<file path="src/rtl/pwm_control_unit.sv">
// Control unit for the PWM datapath. It accepts and validates period/active
// settings, sequences the datapath register and counter loads, and produces
// the registered PWM waveform. New settings take effect only at period
// boundaries.
module pwm_control_unit #(
    parameter int unsigned WIDTH = 16
) (
    input  logic             clk,
    input  logic             reset,
    input  logic             enable,
    input  logic             cfgValid,
    output logic             cfgReady,
    input  logic [WIDTH-1:0] periodIn,
    input  logic [WIDTH-1:0] activeIn,
    output logic             cfgErr,
    input  logic             isEq0,
    input  logic             isEq1,
    output logic [WIDTH-1:0] periodOut,
    output logic [WIDTH-1:0] activeOut,
    output logic             loadReg,
    output logic             loadCNT,
    output logic             pwmOut,
    output logic             running
);

    localparam int unsigned MIN_PERIOD = 2;

    typedef enum logic [1:0] {
        S_IDLE     = 2'd0,
        S_LOAD_REG = 2'd1,
        S_LOAD_CNT = 2'd2,
        S_RUN      = 2'd3
    } state_t;

    state_t             state_q,      state_d;
    logic               pend_valid_q, pend_valid_d;
    logic               have_cfg_q,   have_cfg_d;
    logic [WIDTH-1:0]   period_q,     period_d;
    logic [WIDTH-1:0]   active_q,     active_d;
    logic               cfg_ready_q,  cfg_ready_d;
    logic               cfg_err_q,    cfg_err_d;
    logic               load_reg_q,   load_reg_d;
    logic               load_cnt_q,   load_cnt_d;
    logic               pwm_q,        pwm_d;
    logic               running_q,    running_d;

    logic               accept_c;
    logic               cfg_ok_c;
    logic               reload_c;

    // Handshake qualification: a transfer happens when the pending slot is free.
    always_comb begin
        accept_c = cfgValid && cfg_ready_q;
        cfg_ok_c = (periodIn >= WIDTH'(MIN_PERIOD)) && (activeIn < periodIn);
    end

    // Next-state, pending-setting and registered-output logic.
    always_comb begin
        state_d      = state_q;
        pend_valid_d = pend_valid_q;
        have_cfg_d   = have_cfg_q;
        period_d     = period_q;
        active_d     = active_q;
        pwm_d        = 1'b0;
        reload_c     = 1'b0;
        cfg_err_d    = accept_c && !cfg_ok_c;

        if (accept_c && cfg_ok_c) begin
            pend_valid_d = 1'b1;
            period_d     = periodIn;
            active_d     = activeIn;
        end

        case (state_q)
            S_IDLE: begin
                // A setting accepted this very cycle starts the load immediately.
                if (enable && (pend_valid_q || (accept_c && cfg_ok_c))) begin
                    state_d = S_LOAD_REG;
                end else if (enable && have_cfg_q) begin
                    state_d = S_LOAD_CNT;
                end
            end
            S_LOAD_REG: begin
                pend_valid_d = 1'b0;
                have_cfg_d   = 1'b1;
                state_d      = S_LOAD_CNT;
            end
            S_LOAD_CNT: begin
                state_d = S_RUN;
            end
            S_RUN: begin
                pwm_d = pwm_q;
                if (isEq1) begin
                    pwm_d = 1'b1;
                end
                // Clear wins over set so that A=0 keeps the output low.
                if (isEq0) begin
                    pwm_d = 1'b0;
                    if (!enable) begin
                        state_d = S_IDLE;
                    end else if (pend_valid_q) begin
                        state_d = S_LOAD_REG;
                    end else begin
                        reload_c = 1'b1;
                    end
                end
            end
            default: begin
                state_d = S_IDLE;
            end
        endcase

        load_reg_d  = (state_d == S_LOAD_REG);
        load_cnt_d  = (state_d == S_LOAD_CNT);
        running_d   = (state_d == S_RUN);
        cfg_ready_d = !pend_valid_d;
    end

    // State and output registers.
    always_ff @(posedge clk or negedge reset) begin
        if (!reset) begin
            state_q      <= S_IDLE;
            pend_valid_q <= 1'b0;
            have_cfg_q   <= 1'b0;
            period_q     <= '0;
            active_q     <= '0;
            cfg_ready_q  <= 1'b1;
            cfg_err_q    <= 1'b0;
            load_reg_q   <= 1'b0;
            load_cnt_q   <= 1'b0;
            pwm_q        <= 1'b0;
            running_q    <= 1'b0;
        end else begin
            state_q      <= state_d;
            pend_valid_q <= pend_valid_d;
            have_cfg_q   <= have_cfg_d;
            period_q     <= period_d;
            active_q     <= active_d;
            cfg_ready_q  <= cfg_ready_d;
            cfg_err_q    <= cfg_err_d;
            load_reg_q   <= load_reg_d;
            load_cnt_q   <= load_cnt_d;
            pwm_q        <= pwm_d;
            running_q    <= running_d;
        end
    end

    // The in-period counter reload is issued in the same cycle as the zero hit.
    assign cfgReady  = cfg_ready_q;
    assign cfgErr    = cfg_err_q;
    assign periodOut = period_q;
    assign activeOut = active_q;
    assign loadReg   = load_reg_q;
    assign loadCNT   = load_cnt_q | reload_c;
    assign pwmOut    = pwm_q;
    assign running   = running_q;

endmodule

</file>
<file path="config.mk">
export PLATFORM = ihp-sg13g2
export DESIGN_NAME = pwm_control_unit
export DESIGN_NICKNAME = d
export VERILOG_FILES = /design/src/rtl/pwm_control_unit.sv
export SDC_FILE = /design/constraint.sdc
export NUM_CORES = 1
export LEC_CHECK = 0
export ABC_CLOCK_PERIOD_IN_PS = 1200
export BUFFER_PORTS_ARGS = -buffer_cell sg13g2_buf_2
export CORE_AREA = 35 35 125 128
export CTS_BUF_LIST = sg13g2_buf_4
export DETAILED_ROUTE_END_ITERATION = 12
export DIE_AREA = 0 0 160 163
export HOLD_SLACK_MARGIN = 0.12
export MAX_ROUTING_LAYER = Metal4
export PLACE_DENSITY_LB_ADDON = 0.2
export SYNTH_ARGS = -nofsm -noshare
export SYNTH_HDL_FRONTEND = slang
export SYNTH_SLANG_ARGS = --single-unit
</file>
<file path="constraint.sdc">
create_clock -name clk -period 1.2 [get_ports clk]
set_input_delay 0.06 -clock clk [delete_from_list [all_inputs] [get_ports clk]]
set_output_delay 0.06 -clock clk [all_outputs]
set_load 0.01 [all_outputs]
</file>
<file path="ihp-sg13g2_excerpts/config.mk">
# From ihp-sg13g2/config.mk (excerpt)
# The design's config.mk overrides what is set with ?=.
export DONT_USE_CELLS += \
sg13g2_lgcp_1 \
sg13g2_sighold \
sg13g2_slgcp_1 \
sg13g2_dfrbp_2
export MIN_ROUTING_LAYER    ?= Metal2
export MAX_ROUTING_LAYER    ?= Metal5
</file>
<file path="ihp-sg13g2_excerpts/tech.lef">
# From ihp-sg13g2/lef/sg13g2_tech.lef (excerpt)
LAYER Metal2
  TYPE ROUTING ;
  DIRECTION VERTICAL ;
  PITCH 0.48 ;
  WIDTH 0.20 ;
END Metal2
LAYER Metal3
  TYPE ROUTING ;
  DIRECTION HORIZONTAL ;
  PITCH 0.42 ;
  WIDTH 0.20 ;
END Metal3
LAYER Metal4
  TYPE ROUTING ;
  DIRECTION VERTICAL ;
  PITCH 0.48 ;
  WIDTH 0.20 ;
END Metal4
LAYER Metal5
  TYPE ROUTING ;
  DIRECTION HORIZONTAL ;
  PITCH 0.42 ;
  WIDTH 0.20 ;
END Metal5
# From ihp-sg13g2/lef/sg13g2_stdcell.lef (excerpt)
SITE CoreSite
  CLASS CORE ;
  SIZE 0.48 BY 3.78 ;
END CoreSite
</file>
<file path="ihp-sg13g2_excerpts/setRC.tcl">
# From ihp-sg13g2/setRC.tcl (excerpt)
# kohm/um and pF/um, for estimates until the routed wires are extracted.
set_layer_rc -layer Metal2 -resistance 2.53519E-03 -capacitance 1.69121E-04
set_layer_rc -layer Metal3 -resistance 1.54329E-03 -capacitance 1.82832E-04
set_layer_rc -layer Metal4 -resistance 6.31424E-04 -capacitance 1.66454E-04
set_layer_rc -layer Metal5 -resistance 6.84051E-04 -capacitance 8.57431E-05
set_wire_rc -signal -resistance 2.07259E-03 -capacitance 1.73072E-04
set_wire_rc -clock -resistance 2.48603E-03 -capacitance 1.44812E-04
</file>
<file path="ihp-sg13g2_excerpts/cells.lib">
/* Excerpt of the cell library that the flow read, with its values unchanged. Cells: for some kinds
   of gate, the type with the most total area after synthesis of run 1. Some cells of the worst
   setup path after layout of run 1 are included. Some of that path's arcs have their delay table,
   in full. Where several tables fit an arc's edges, the slowest sets its delay; tables that set no
   delay on this path are left out. The other tables are samples, cut to their first index points.
   Everything else is left out. */
/* ihp-sg13g2/lib/sg13g2_stdcell_typ_1p20V_25C.lib */
library (sg13g2_stdcell_typ_1p20V_25C) {
  delay_model : table_lookup;
  capacitive_load_unit (1,pf);
  leakage_power_unit : "1pW";
  time_unit : "1ns";
  voltage_unit : "1V";
  input_threshold_pct_fall : 50;
  input_threshold_pct_rise : 50;
  nom_temperature : 25;
  nom_voltage : 1.2;
  output_threshold_pct_fall : 50;
  output_threshold_pct_rise : 50;
  slew_lower_threshold_pct_fall : 20;
  slew_lower_threshold_pct_rise : 20;
  slew_upper_threshold_pct_fall : 80;
  slew_upper_threshold_pct_rise : 80;
  operating_conditions (sg13g2_stdcell_typ_1p20V_25C) {
    process : 1;
    temperature : 25;
    voltage : 1.2;
  }
  power_lut_template (POWER_7x7ds1) {
    variable_1 : input_transition_time;
    variable_2 : total_output_net_capacitance;
  }
  lu_table_template (TIMING_DELAY_7x7ds1) {
    variable_1 : input_net_transition;
    variable_2 : total_output_net_capacitance;
  }
  power_lut_template (passive_POWER_7x1ds1) {
    variable_1 : input_transition_time;
  }
  cell (sg13g2_a21oi_2) {
    area : 14.5152;
    pin (Y) {
      direction : "output";
      function : "!((A1*A2)+B1)";
      timing () {
        related_pin : "A2";
        timing_sense : negative_unate;
        timing_type : combinational;
        cell_rise (TIMING_DELAY_7x7ds1) {
          index_1 ("0.0186, 0.0966, 0.174, 0.3294, 0.6408, 1.263, 2.5074");
          index_2 ("0.001, 0.0468, 0.078, 0.1296, 0.216, 0.36, 0.6");
          values ( \
            "0.0509954, 0.185723, 0.276053, 0.425305, 0.674506, 1.09062, 1.78287", \
            "0.0785486, 0.218856, 0.309313, 0.458601, 0.708429, 1.12431, 1.81796", \
            "0.0945351, 0.246691, 0.338073, 0.487466, 0.737381, 1.15398, 1.84574", \
            "0.115043, 0.29586, 0.39299, 0.545452, 0.796008, 1.21197, 1.90491", \
            "0.139365, 0.374467, 0.487033, 0.653668, 0.913164, 1.33236, 2.02566", \
            "0.166534, 0.485578, 0.62723, 0.82579, 1.11708, 1.55978, 2.26214", \
            "0.203125, 0.633946, 0.824522, 1.08217, 1.43557, 1.9471, 2.70491" \
          );
        }
      }
    }
    pin (A1) {
      direction : "input";
      capacitance : 0.00581304;
      rise_capacitance : 0.00575811;
      fall_capacitance : 0.00586796;
    }
    pin (A2) {
      direction : "input";
      capacitance : 0.00608028;
      rise_capacitance : 0.00617136;
      fall_capacitance : 0.0059892;
    }
    pin (B1) {
      direction : "input";
      capacitance : 0.00564011;
      rise_capacitance : 0.00578165;
      fall_capacitance : 0.00549856;
    }
  }
  cell (sg13g2_buf_16) {
    area : 45.36;
    cell_leakage_power : 1385.39;
    pin (X) {
      direction : "output";
      function : "A";
    }
    pin (A) {
      direction : "input";
      capacitance : 0.0170499;
      rise_capacitance : 0.0173358;
      fall_capacitance : 0.016764;
    }
  }
  cell (sg13g2_buf_4) {
    area : 14.5152;
    pin (X) {
      direction : "output";
      function : "A";
      timing () {
        related_pin : "A";
        timing_sense : positive_unate;
        timing_type : combinational;
        cell_rise (TIMING_DELAY_7x7ds1) {
          index_1 ("0.0186, 0.0966, 0.174, 0.3294, 0.6408, 1.263, 2.5074");
          index_2 ("0.001, 0.0936, 0.156, 0.2592, 0.432, 0.72, 1.2");
          values ( \
            "0.0708627, 0.146472, 0.190494, 0.262318, 0.382614, 0.582578, 0.915767", \
            "0.112562, 0.189354, 0.233147, 0.305124, 0.425221, 0.625319, 0.958699", \
            "0.142069, 0.221334, 0.264958, 0.336668, 0.456993, 0.657009, 0.989728", \
            "0.186016, 0.270647, 0.313167, 0.384914, 0.504516, 0.704125, 1.03711", \
            "0.250398, 0.343617, 0.387176, 0.458528, 0.576566, 0.774763, 1.10751", \
            "0.343592, 0.452729, 0.497676, 0.567669, 0.685707, 0.882699, 1.21466", \
            "0.476174, 0.609273, 0.659483, 0.731131, 0.84833, 1.04444, 1.3752" \
          );
        }
      }
    }
    pin (A) {
      direction : "input";
      capacitance : 0.00370215;
      rise_capacitance : 0.0038592;
      fall_capacitance : 0.00354511;
    }
  }
  cell (sg13g2_dfrbpq_1) {
    area : 48.9888;
    cell_leakage_power : 510.516;
    pin (Q) {
      direction : "output";
      function : "IQ";
    }
    pin (CLK) {
      direction : "input";
      capacitance : 0.00276968;
      rise_capacitance : 0.00296935;
      fall_capacitance : 0.00253673;
      internal_power () {
        rise_power (passive_POWER_7x1ds1) {
          index_1 ("0.0186, 0.0966, 0.174");
          values ( \
            "0.0110468, 0.0106605, 0.0106869" \
          );
        }
      }
    }
    pin (D) {
      direction : "input";
      capacitance : 0.00141962;
      rise_capacitance : 0.00140953;
      fall_capacitance : 0.00142972;
    }
    pin (RESET_B) {
      direction : "input";
      capacitance : 0.00508666;
      rise_capacitance : 0.00509659;
      fall_capacitance : 0.00507838;
    }
    ff (IQ,IQN) {
      clear : "RESET_B'";
      clocked_on : "CLK";
      next_state : "D";
    }
  }
  cell (sg13g2_mux2_1) {
    area : 18.144;
    cell_leakage_power : 246.339;
    pin (X) {
      direction : "output";
      function : "(!S*A0)+(S*A1)";
      internal_power () {
        related_pin : "S";
        rise_power (POWER_7x7ds1) {
          index_1 ("0.0186, 0.0966");
          index_2 ("0.001, 0.0234");
          values ( \
            "0.00907677, 0.00945737", \
            "0.00898543, 0.00934673" \
          );
        }
      }
    }
    pin (A0) {
      direction : "input";
      capacitance : 0.00278055;
      rise_capacitance : 0.00282301;
      fall_capacitance : 0.00273808;
    }
    pin (A1) {
      direction : "input";
      capacitance : 0.00288461;
      rise_capacitance : 0.0029269;
      fall_capacitance : 0.00284232;
    }
    pin (S) {
      direction : "input";
      capacitance : 0.00505031;
      rise_capacitance : 0.00509659;
      fall_capacitance : 0.00500403;
    }
  }
  cell (sg13g2_mux2_2) {
    area : 19.9584;
    pin (X) {
      direction : "output";
      function : "(!S*A0)+(S*A1)";
      timing () {
        related_pin : "S";
        timing_sense : negative_unate;
        timing_type : combinational;
        when : "(A0 * !A1)";
        cell_fall (TIMING_DELAY_7x7ds1) {
          index_1 ("0.0186, 0.0966, 0.174, 0.3294, 0.6408, 1.263, 2.5074");
          index_2 ("0.001, 0.0468, 0.078, 0.1296, 0.216, 0.36, 0.6");
          values ( \
            "0.15996, 0.238554, 0.27659, 0.335951, 0.43254, 0.592519, 0.858846", \
            "0.193317, 0.272163, 0.310003, 0.369416, 0.466192, 0.626262, 0.892759", \
            "0.214624, 0.293276, 0.331283, 0.390525, 0.48729, 0.647503, 0.913652", \
            "0.245266, 0.323874, 0.36169, 0.42102, 0.517797, 0.677954, 0.944068", \
            "0.28999, 0.36845, 0.406695, 0.465923, 0.56268, 0.722743, 0.98889", \
            "0.352524, 0.431608, 0.469421, 0.528779, 0.62552, 0.785975, 1.05203", \
            "0.437078, 0.517357, 0.555379, 0.61486, 0.71183, 0.872073, 1.13843" \
          );
        }
      }
    }
    pin (A0) {
      direction : "input";
      capacitance : 0.00277208;
      rise_capacitance : 0.00281155;
      fall_capacitance : 0.0027326;
    }
    pin (A1) {
      direction : "input";
      capacitance : 0.00287527;
      rise_capacitance : 0.00291488;
      fall_capacitance : 0.00283566;
    }
    pin (S) {
      direction : "input";
      capacitance : 0.00504218;
      rise_capacitance : 0.0050886;
      fall_capacitance : 0.00499575;
    }
  }
  cell (sg13g2_nand2b_1) {
    area : 9.072;
    cell_leakage_power : 128.618;
    pin (Y) {
      direction : "output";
      function : "!(!A_N*B)";
    }
    pin (A_N) {
      direction : "input";
      capacitance : 0.00224218;
      rise_capacitance : 0.0022721;
      fall_capacitance : 0.00221226;
    }
    pin (B) {
      direction : "input";
      capacitance : 0.00302537;
      rise_capacitance : 0.00314371;
      fall_capacitance : 0.00290704;
    }
  }
}
</file>
After elaboration in Yosys (flattened, before gate mapping)
Cells that the tools add are included.
- register bits: 42
- output and inout bits: 38
- word-level logic and storage cells: 46
- order comparisons: 2
- equality and inequality tests: 7
- multiplexer cells: 15
- bitwise gates (word level): 1
- reductions and logical operators: 10
- operators with widths (cell ; count):
    $ge 16x2->1 const B ; 1
    $lt 16x16->1 ; 1
    $mux 2 ; 5
    $mux 1 ; 9
    $eq 2x2->1 const B ; 4
    $pmux 2 s4 ; 1
    $logic_and 1x1->1 ; 6
    $eq 2x1->1 const B ; 2
    $ne 3x3->1 const B ; 1
    $logic_not 1->1 ; 2
    $logic_not 2->1 ; 1
    $logic_or 1x1->1 ; 1
    $or 1x1->1 ; 1

Logic depth before layout (Yosys ltp)
Gate-level depths: netlist of run 1.
- word-level depth: 8
- gate-level depth with buffers: 10

Worst setup path before layout of run 1
Ideal clock, no wire load.
- kind: in2reg
- from: input periodIn[4]
- to: register active_q[0] (netlist: activeOut[0])
- arrival: 0.983 ns
- slack: 0.100 ns
- stages: 9
- path through: nand2b_2 a221oi_1 a22oi_1 o21ai_1 a21o_2 a21oi_2 buf_8 buf_16 mux2_1
- cells in the longest elaborated chain, start to end: 3
- elaborated cells on any way between the ends: 4
- classes of those cells: order compare (2); reduce/logical (2)
- RTL lines (item ; line ; RTL):
    start, declared ; 13 ; input logic [WIDTH-1:0] periodIn,
    $ge 16x2->1 or $lt 16x16->1 (tied branches) ; 54 ; cfg_ok_c = (periodIn >= WIDTH'(MIN_PERIOD)) && (activeIn < periodIn);
    $logic_and 1x1->1 * ; 54 ;
    $logic_and 1x1->1 * ; 68 ; if (accept_c && cfg_ok_c) begin
    end signal, assigned ; 138 ; active_q <= active_d;
    end, declared ; 39 ; logic [WIDTH-1:0] active_q, active_d;
Mark *: on every way between the ends. The rest lies on a longest branch, timed or not.
A chain may end at the register's enable or synchronous reset.

Worst setup path in the final report of run 1
- from: input activeIn[7]
- to: register period_q[10] (netlist: periodOut[10])
- cells in the longest elaborated chain, start to end: 3
- RTL lines (item ; line ; RTL):
    start, declared ; 14 ; input logic [WIDTH-1:0] activeIn,
    $lt 16x16->1 ; 54 ;
    $logic_and 1x1->1 ; 54 ;
    $logic_and 1x1->1 ; 68 ;
    end signal, assigned ; 137 ; period_q <= period_d;
    end, declared ; 38 ; logic [WIDTH-1:0] period_q, period_d;
Every way passes these cells.

The excerpt's cells in the synthesized netlist of run 1
- cells by type (library cell ; count ; area (um2)):
    dfrbpq_1 ; 42 ; 2057.5
    mux2_1 ; 29 ; 526.2
    buf_16 ; 3 ; 136.1
    nand2b_1 ; 12 ; 108.9
    mux2_2 ; 3 ; 59.9
    a21oi_2 ; 1 ; 14.5
    other types (20) ; 81 ; 761.9
    total ; 171 ; 3665.0

Worst setup path after layout of run 1, arc by arc
Loads are pin plus wire capacitance. Wire resistance can move a delay away from a plain table lookup.
- kind: in2reg
- input arrival: 0.0600 ns
- arc by arc (library cell ; arc ; transitions ; input wire delay (ns) ; input slew (ns) ; fanout ; load (pF) ; arc delay (ns) ; output arrival (ns)):
    dlygate4sd3_1 ; A -> X ; fall -> fall ; 0.0001 ; 0.0002 ; 1 ; 0.0058 ; 0.3656 ; 0.4257
    buf_2 ; A -> X ; fall -> fall ; 0.0001 ; 0.0447 ; 4 ; 0.0175 ; 0.0954 ; 0.5212
    a22oi_1 ; A2 -> Y ; fall -> rise ; 0.0002 ; 0.0392 ; 1 ; 0.0036 ; 0.0844 ; 0.6058
    inv_1 ; A -> Y ; rise -> fall ; 0.0000 ; 0.0694 ; 1 ; 0.0034 ; 0.0403 ; 0.6461
    a21o_2 ; B1 -> X ; fall -> fall ; 0.0000 ; 0.0262 ; 2 ; 0.0119 ; 0.1374 ; 0.7835
    a21oi_2 ; A2 -> Y ; fall -> rise ; 0.0001 ; 0.0425 ; 5 ; 0.0282 ; 0.1404 ; 0.9240
    buf_4 ; A -> X ; rise -> rise ; 0.0001 ; 0.1428 ; 8 ; 0.0540 ; 0.1744 ; 1.0985
    mux2_2 ; S -> X ; rise -> fall ; 0.0011 ; 0.0717 ; 1 ; 0.0022 ; 0.1847 ; 1.2844
- arrival: 1.2844 ns
- required time: 1.3102 ns
- slack: 0.0258 ns

==> results of run 1 <==
worst reg2reg max path, stage delays in order, from the launching register on:
cell,delay (ns)
dfrbpq_1,0.18
nor2b_1,0.09
nand3b_1,0.12
a21oi_2,0.15
buf_4,0.17
mux2_2,0.19
state kept, by name (all words and copies together) (netlist names):
name and cells:
loadReg 1, cfgErr 1, running 1, load_cnt_q 1, pwmOut 1, state_q 2
cfgReady 1, activeOut 16, periodOut 16, pend_valid_q 1, have_cfg_q 1
stage by stage:
step	setup TNS, ns	util (%)	instances	cell area (um^2)
after floorplan	0	-	171	3670
after detailed placement	-3.77	57.6	275	4500
after global routing	-0.0746	67.5	327	5270
after CTS	0	67.3	326	5250
after global placement	-2.49	57.6	275	4500
final	0	67.5	327	5270
power by group through the flow:
stage	Clock (uW)	Sequential [uW]	Combinational, uW
2_1_floorplan	0	3100	639
3_3_place_gp	0	3010	1440
3_5_place_dp	0	3010	1460
4_1_cts	634	3000	1530
5_1_grt	694	3050	1630
6_report	619	2990	1490
per-layer routing:
layer / GRT usage [%] / share of wire (%)
Metal3: 8.14 / 48
Metal4: 0 / 0.23
Metal5: - / 0
Metal2: 11.2 / 52
cell type report:
| class | count | area (um^2) | area share [%] |
|---|---|---|---|
| clock buffer | 9 | 131 | 2.48 |
| clock inverter | 6 | 32.7 | 0.620 |
| inverter | 14 | 76.2 | 1.45 |
| multi-input combinational | 111 | 1370 | 26.0 |
| sequential | 42 | 2060 | 39.1 |
| timing repair buffer | 145 | 1600 | 30.3 |
cell families after synthesis:
| family | Yosys count | share of synthesized area (%) |
|---|---|---|
| buf+inv | 18 | 6.44 |
| simple gates | 53 | 13.5 |
| compound gates | 22 | 6.33 |
| flops | 42 | 56.1 |
| xor+xnor | 4 | 1.58 |
| mux | 32 | 16.0 |
path summary, 6_finish.rpt:
kind,slack [ns],cells after the start,endpoint
max reg2reg,0.18,5,periodOut[10]
max in group asynchronous,0.46,3,activeOut[15]
min reg2reg,0.29,1,have_cfg_q
min in group asynchronous,0.44,2,activeOut[8]
min,0.18,6,cfgErr
max,0.03,8,periodOut[10]
what timing repair did:
item | in CTS | in global routing
hold buffers | 36 | 1
setup endpoints to repair | 0 | 12
hold endpoints to repair | 37 | 1
setup buffers | 0 | 0
resized for setup | 0 | 1
placed cells by master, fill, tap and decap left out, drive strengths merged, types with 4 or more instances in the layout:
cell type    netlist  final
a21oi              6      6
nand2b            13     13
xor2               4      4
dfrbpq            42     42
mux2              32     32
o21ai              9      9
buf                4    117
dlygate4sd3        0     37
nor4               5      5
nand3              4      4
nor2b             10     10
inv               14     20
nand2              5      5
nor2               4      4
==> run metrics, run 1 <==
global-route wire length before repair 13300 um; drt wl/cell between 20 and 30 um; hold slack final 0.177 ns; Final Hold Vio Count 0; syn nets 209; fill cell total of the finished layout 373; fraction of layout cells with a size suffix above 1 29.7%; Syn. warnings 1; Final period util between 90% and 100%; total wire length about 9100 um; Post-Synthesis Cells 171; drt first pass iters 4; CTS buffer count 9; synthesized area 3670 um^2; vias in the first global route ~1800; synth top area cells dfrbpq_1 56%, mux2_1 14%, buf_16 3.7%, nand2b_1 3.0%, nor2b_1 2.5%; Max Buffers Root-to-Sink 2; Well Taps 0; Metal2 WL 4730 um; gr usage total 6.58%; post-synth cell types 26; Critical Path Start Type input port; top cell type's share of synthesized area roughly 56%; synthesized flop and latch total 42; Die X-Extent 160 um; Inserted Diodes 0; Clock power frac 12.1%; Vias/cell 5.15; Rows 23; DR DRC count 0; antenna-violating nets left 0; initial antenna violation count 0; GP Congestion about 0.69; crit-path max cell delay 0.37 ns; Syn Area/Cell 21.4 um^2; Commonest cells post-synth 42 x dfrbpq_1, 29 x mux2_1, 14 x inv_1; Slew HR about nine tenths; maximum clock frequency 852 MHz; worst slew pin tran between 0.2 and 0.25 ns; crit-path cells dlygate4sd3_1, buf_2, a22oi_1, inv_1, a21o_2, a21oi_2, buf_4, mux2_2; post-synth top area cell dfrbpq_1; Setup WS pre-CTS -0.162 ns; Clk Latency, worst-skew pair between 0.2 and 0.25 ns; clock root cell buf_4; Power Dens Cells roughly 970 nW/um^2; cell leakage power 0.204 uW; outcome finished, final reports clean; Initial DRC Count 105; largest net degree at the start of global routing 9; htree depth 3; Int Pwr ~4000 uW; Max-cap violations 0; P&R area growth vs syn 43.7%; VDD IR-drop max 0.00482 V; RSZ-0062 raised after global routing yes; DIE AREA around 26000 um^2; PortBufs 75; via count 1685; P_sw approximately 1200 uW; combinational power share 29.2%; CP Launch Point activeIn[7]; Worst EP arrival 1.28 ns; Tmin final 1.17 ns; Sink Count 42; CP Capture Type flop; top-count cell post-synth dfrbpq_1; Reg clk slew, reported paths 0.05 ns; starting density of the core 47.0%; DR WL Metal3 4380 um; detailed placement HPWL 7110 um; Seq pwr share between 50 and 60%; total power roughly 5000 uW; CP Class input port to flop; main flop type after synthesis dfrbpq_1; Hold Path Class input port to flop; reg-to-reg critical path startpoint cfgReady; crit path buf inv count 4; grt total ovfl 0; die height 163 um; Core Area ~7800 um^2; slowest stage cell, crit path dlygate4sd3_1; IO Pins 76; Worst Clk Skew around 0.0054 ns; Final #Nets around 360; Slew Viols, Final 0; Switching Fraction around 23%; # setup viols final 0; hold path start periodIn[15]; Worst path top cell family by delay buffers and inverters; Worst Path Required 1.31 ns; Max FO, Critical Path 8; Metal4 wire length 21 um; CTS tree done; setup ws final 0.0258 ns; post-synthesis sequential area ratio 56.1%; max-fanout violation count 0
(Power assumes the default switching activity.)
==> run 2: changes to the inputs <==
--- a/config.mk
+++ b/config.mk
@@ -5,12 +5,13 @@
 export SDC_FILE = /design/constraint.sdc
 export NUM_CORES = 1
 export LEC_CHECK = 0
+export ABC_AREA = 1
 export ABC_CLOCK_PERIOD_IN_PS = 1200
 export BUFFER_PORTS_ARGS = -buffer_cell sg13g2_buf_2
-export CORE_AREA = 35 35 125 128
+export CORE_AREA = 35 35 124 127
 export CTS_BUF_LIST = sg13g2_buf_4
 export DETAILED_ROUTE_END_ITERATION = 12
-export DIE_AREA = 0 0 160 163
+export DIE_AREA = 0 0 159 162
 export HOLD_SLACK_MARGIN = 0.12
 export MAX_ROUTING_LAYER = Metal4
 export PLACE_DENSITY_LB_ADDON = 0.2
==> run 2 against run 1 <==
Critical path depth rose by 3. Count of clock-buffer cells in the layout did not move. Clock power fell by 2%. Sequential power fell by 1%. Via count rose by 13%. Utilization rose by 1.8 points. Total power fell by 1.5%. Final cell count rose by 15%. Sequential cell count did not move. Cell area rose by 1.5%. Synthesized cell count rose by 23%. Die area fell by 1.2%. Highest routed layer unchanged.
==> run metrics, run 2 <==
outcome finished, final reports clean; CTS tree done; CTS buffer count 9 (unchanged); detailed placement HPWL 7430 um (+4.4%); Syn Area/Cell 17.0 um^2 (-21%); antenna-violating nets left 0 (unchanged); global-route wire length before repair 13600 um (+2.4%); CP Capture Type flop; via count 1900 (+13%); top cell type's share of synthesized area 57.4% (+1.2 points); grt total ovfl 0 (unchanged); crit-path cells buf_2, nand2b_1, nand4_1, nor4_2, nand2_2, nand2_2, nand2_2, nand3_1, buf_4, buf_1, mux2_1; synth top area cells dfrbpq_1 57%, nand2_1 8.3%, o21ai_1 6.1%, mux2_1 5.6%, inv_1 4.6%; Final Hold Vio Count 0 (unchanged); Die X-Extent 159 um (-0.63%); post-synth top area cell dfrbpq_1; post-synth cell types 21 (-19%); Vias/cell 5.05 (-1.9%); R2R cell count 8 (+3); main flop type after synthesis dfrbpq_1; Worst path most repeated cell nand2_2; total wire length 9250 um (+1.4%); syn nets 249 (+19%); most frequent cells in the layout 78 x buf_2, 42 x dfrbpq_1, 37 x nand2_1; Power Dens Cells 939 nW/um^2 (-3.0%); DIE AREA 25800 um^2 (-1.2%); post-synthesis sequential area ratio 57.4% (+1.2 points); # setup viols final 0 (unchanged); Sink Count 42 (unchanged); commonest non-fill, non-tap cell in the layout buf_2; Max Buffers Root-to-Sink 2 (unchanged); fraction of layout cells with a size suffix above 1 29.8% (+0.12 points); Hold Path Class input port to flop; Slew Viols, Final 0 (unchanged); max-fanout violation count 0 (unchanged); die height 162 um (-0.61%); largest net degree at the start of global routing 9 (unchanged); Post-Synthesis Cells 211 (+23%); Initial DRC Count 104 (-0.95%); synthesized area 3590 um^2 (-2.1%); Commonest cells post-synth 42 x dfrbpq_1, 41 x nand2_1, 30 x inv_1; P&R area growth vs syn 49.1%; Well Taps 0 (unchanged); Reg clk slew, reported paths 0.04 ns (about the same); IO Pins 76 (unchanged); Worst path top cell family by delay simple AND/OR/NAND/NOR gates; Worst EP arrival 1.21 ns (-0.07 ns); Worst path depth 11 (+3); top-count cell post-synth dfrbpq_1; htree depth 3 (unchanged); Syn. warnings 1 (unchanged); starting density of the core 46.5% (-0.50 points); maximum clock frequency 910 MHz (+6.9%); Max FO, Critical Path 8 (unchanged); Tmin final 1.10 ns (-0.0754 ns); Setup TNS 0 ns (unchanged); Worst Path Required 1.31 ns (about the same); Max-cap violations 0 (unchanged); vias in the first global route 1956 (+6.9%); Core Area 7720 um^2 (-1.1%); cell leakage power 0.189 uW (-7.4%); drt first pass iters 4 (unchanged); slowest stage cell, crit path nand4_1; synthesized flop and latch total 42 (unchanged); GP Congestion 0.622 (-9.2%); crit-path max cell delay 0.18 ns (-0.19 ns); VDD IR-drop max 0.00905 V (+88%); Worst Clk Skew 0.00341 ns (-0.00196 ns); Rows 23 (unchanged); Clk Latency, worst-skew pair 0.22 ns (about the same); worst slew pin tran 0.228 ns (-0.0112 ns); CP Class input port to flop; DR DRC count 0 (unchanged); setup ws final 0.101 ns (+0.0754 ns); initial antenna violation count 0 (unchanged); RSZ-0062 raised after global routing no; crit path buf inv count 3 (-1); Final period util 91.6% (-6.3 points); PortBufs 75 (unchanged); drt wl/cell 24.6 um (-12%); gr usage total 6.63% (+0.041 points); clock root cell buf_4; Setup WS pre-CTS -0.128 ns (+0.0336 ns); Final #Nets 410 (+14%); hold-critical path depth 5 (-1); Critical Path Start Type input port; Slew HR 90.9% (+0.45 points); Inserted Diodes 0 (unchanged)
==> run 2: what timing repair did <==
action	4_1_cts	5_1_grt
hold endpoints to repair	41	1
setup endpoints to repair	0	19
setup buffers	0	0
resized for setup	0	6
hold buffers	36	1
==> run 2: stage by stage <==
stage	std cells	hold slack (ns)	instance area [um^2]	power, uW	utilization (%)
finish	376	0.175	5350	5020	69.3
global placement	325	0.195	4570	4380	59.2
CTS	376	0.164	5320	5080	68.9
global route	376	0.202	5350	5310	69.3
floorplan	211	0.121	3590	3610	-
detailed placement	325	0.199	4570	4400	59.2
==> run 2: routing by layer <==
metal / wire (um) / part of all wire (%) / global-route usage (%)
Metal3: 3700 / 40 / 6.89
Metal4: 165 / 1.8 / 0
Metal2: 5380 / 58 / 12.9
Metal5: 0 / 0 / -
==> run 2: logic make-up (layout without fill, tap and decap cells) <==
group,Yosys count,after routing,share of synthesized area [%]
and+or+nand+nor,83,83,19.5
DFF,42,42,57.4
muxes,11,11,5.56
buffers and inverters,39,204,8.14
AOI/OAI and AO/OA,36,36,9.40
==> run 2: area by class of cell <==
type / instances / area, um^2
fill: 384 / 2370
clock buffer: 9 / 131
clock inverter: 6 / 32.7
inverter: 33 / 194
timing repair buffer: 156 / 1680
sequential: 42 / 2060
multi-input combinational: 130 / 1250
==> run 2: power breakdown <==
part           switching, uW  total (uW)  internal [uW]
clock network            316         607            290
logic                    712        1460            748
registers                190        2950           2760
total                   1220        5020           3800
==> run 2: final timing paths <==
kind | startpoint | endpoint | slack, ns
setup / recovery | periodIn[11] | periodOut[2] | 0.10
hold / removal | periodIn[8] | periodOut[8] | 0.18
setup reg to reg | cfgReady | periodOut[5] | 0.22
hold reg to reg | periodOut[9] | periodOut[9] | 0.29
max in group asynchronous | reset | activeOut[6] | 0.40
min in group asynchronous | reset | activeOut[10] | 0.43
==> run 2: worst register-to-register path, stage by stage (launching register included) <==
cell and delay [ns]:
dfrbpq_1 0.17, inv_1 0.05, nand2_1 0.08, inv_1 0.04
nand3_1 0.11, buf_2 0.13, buf_8 0.09, buf_8 0.08
o21ai_1 0.09
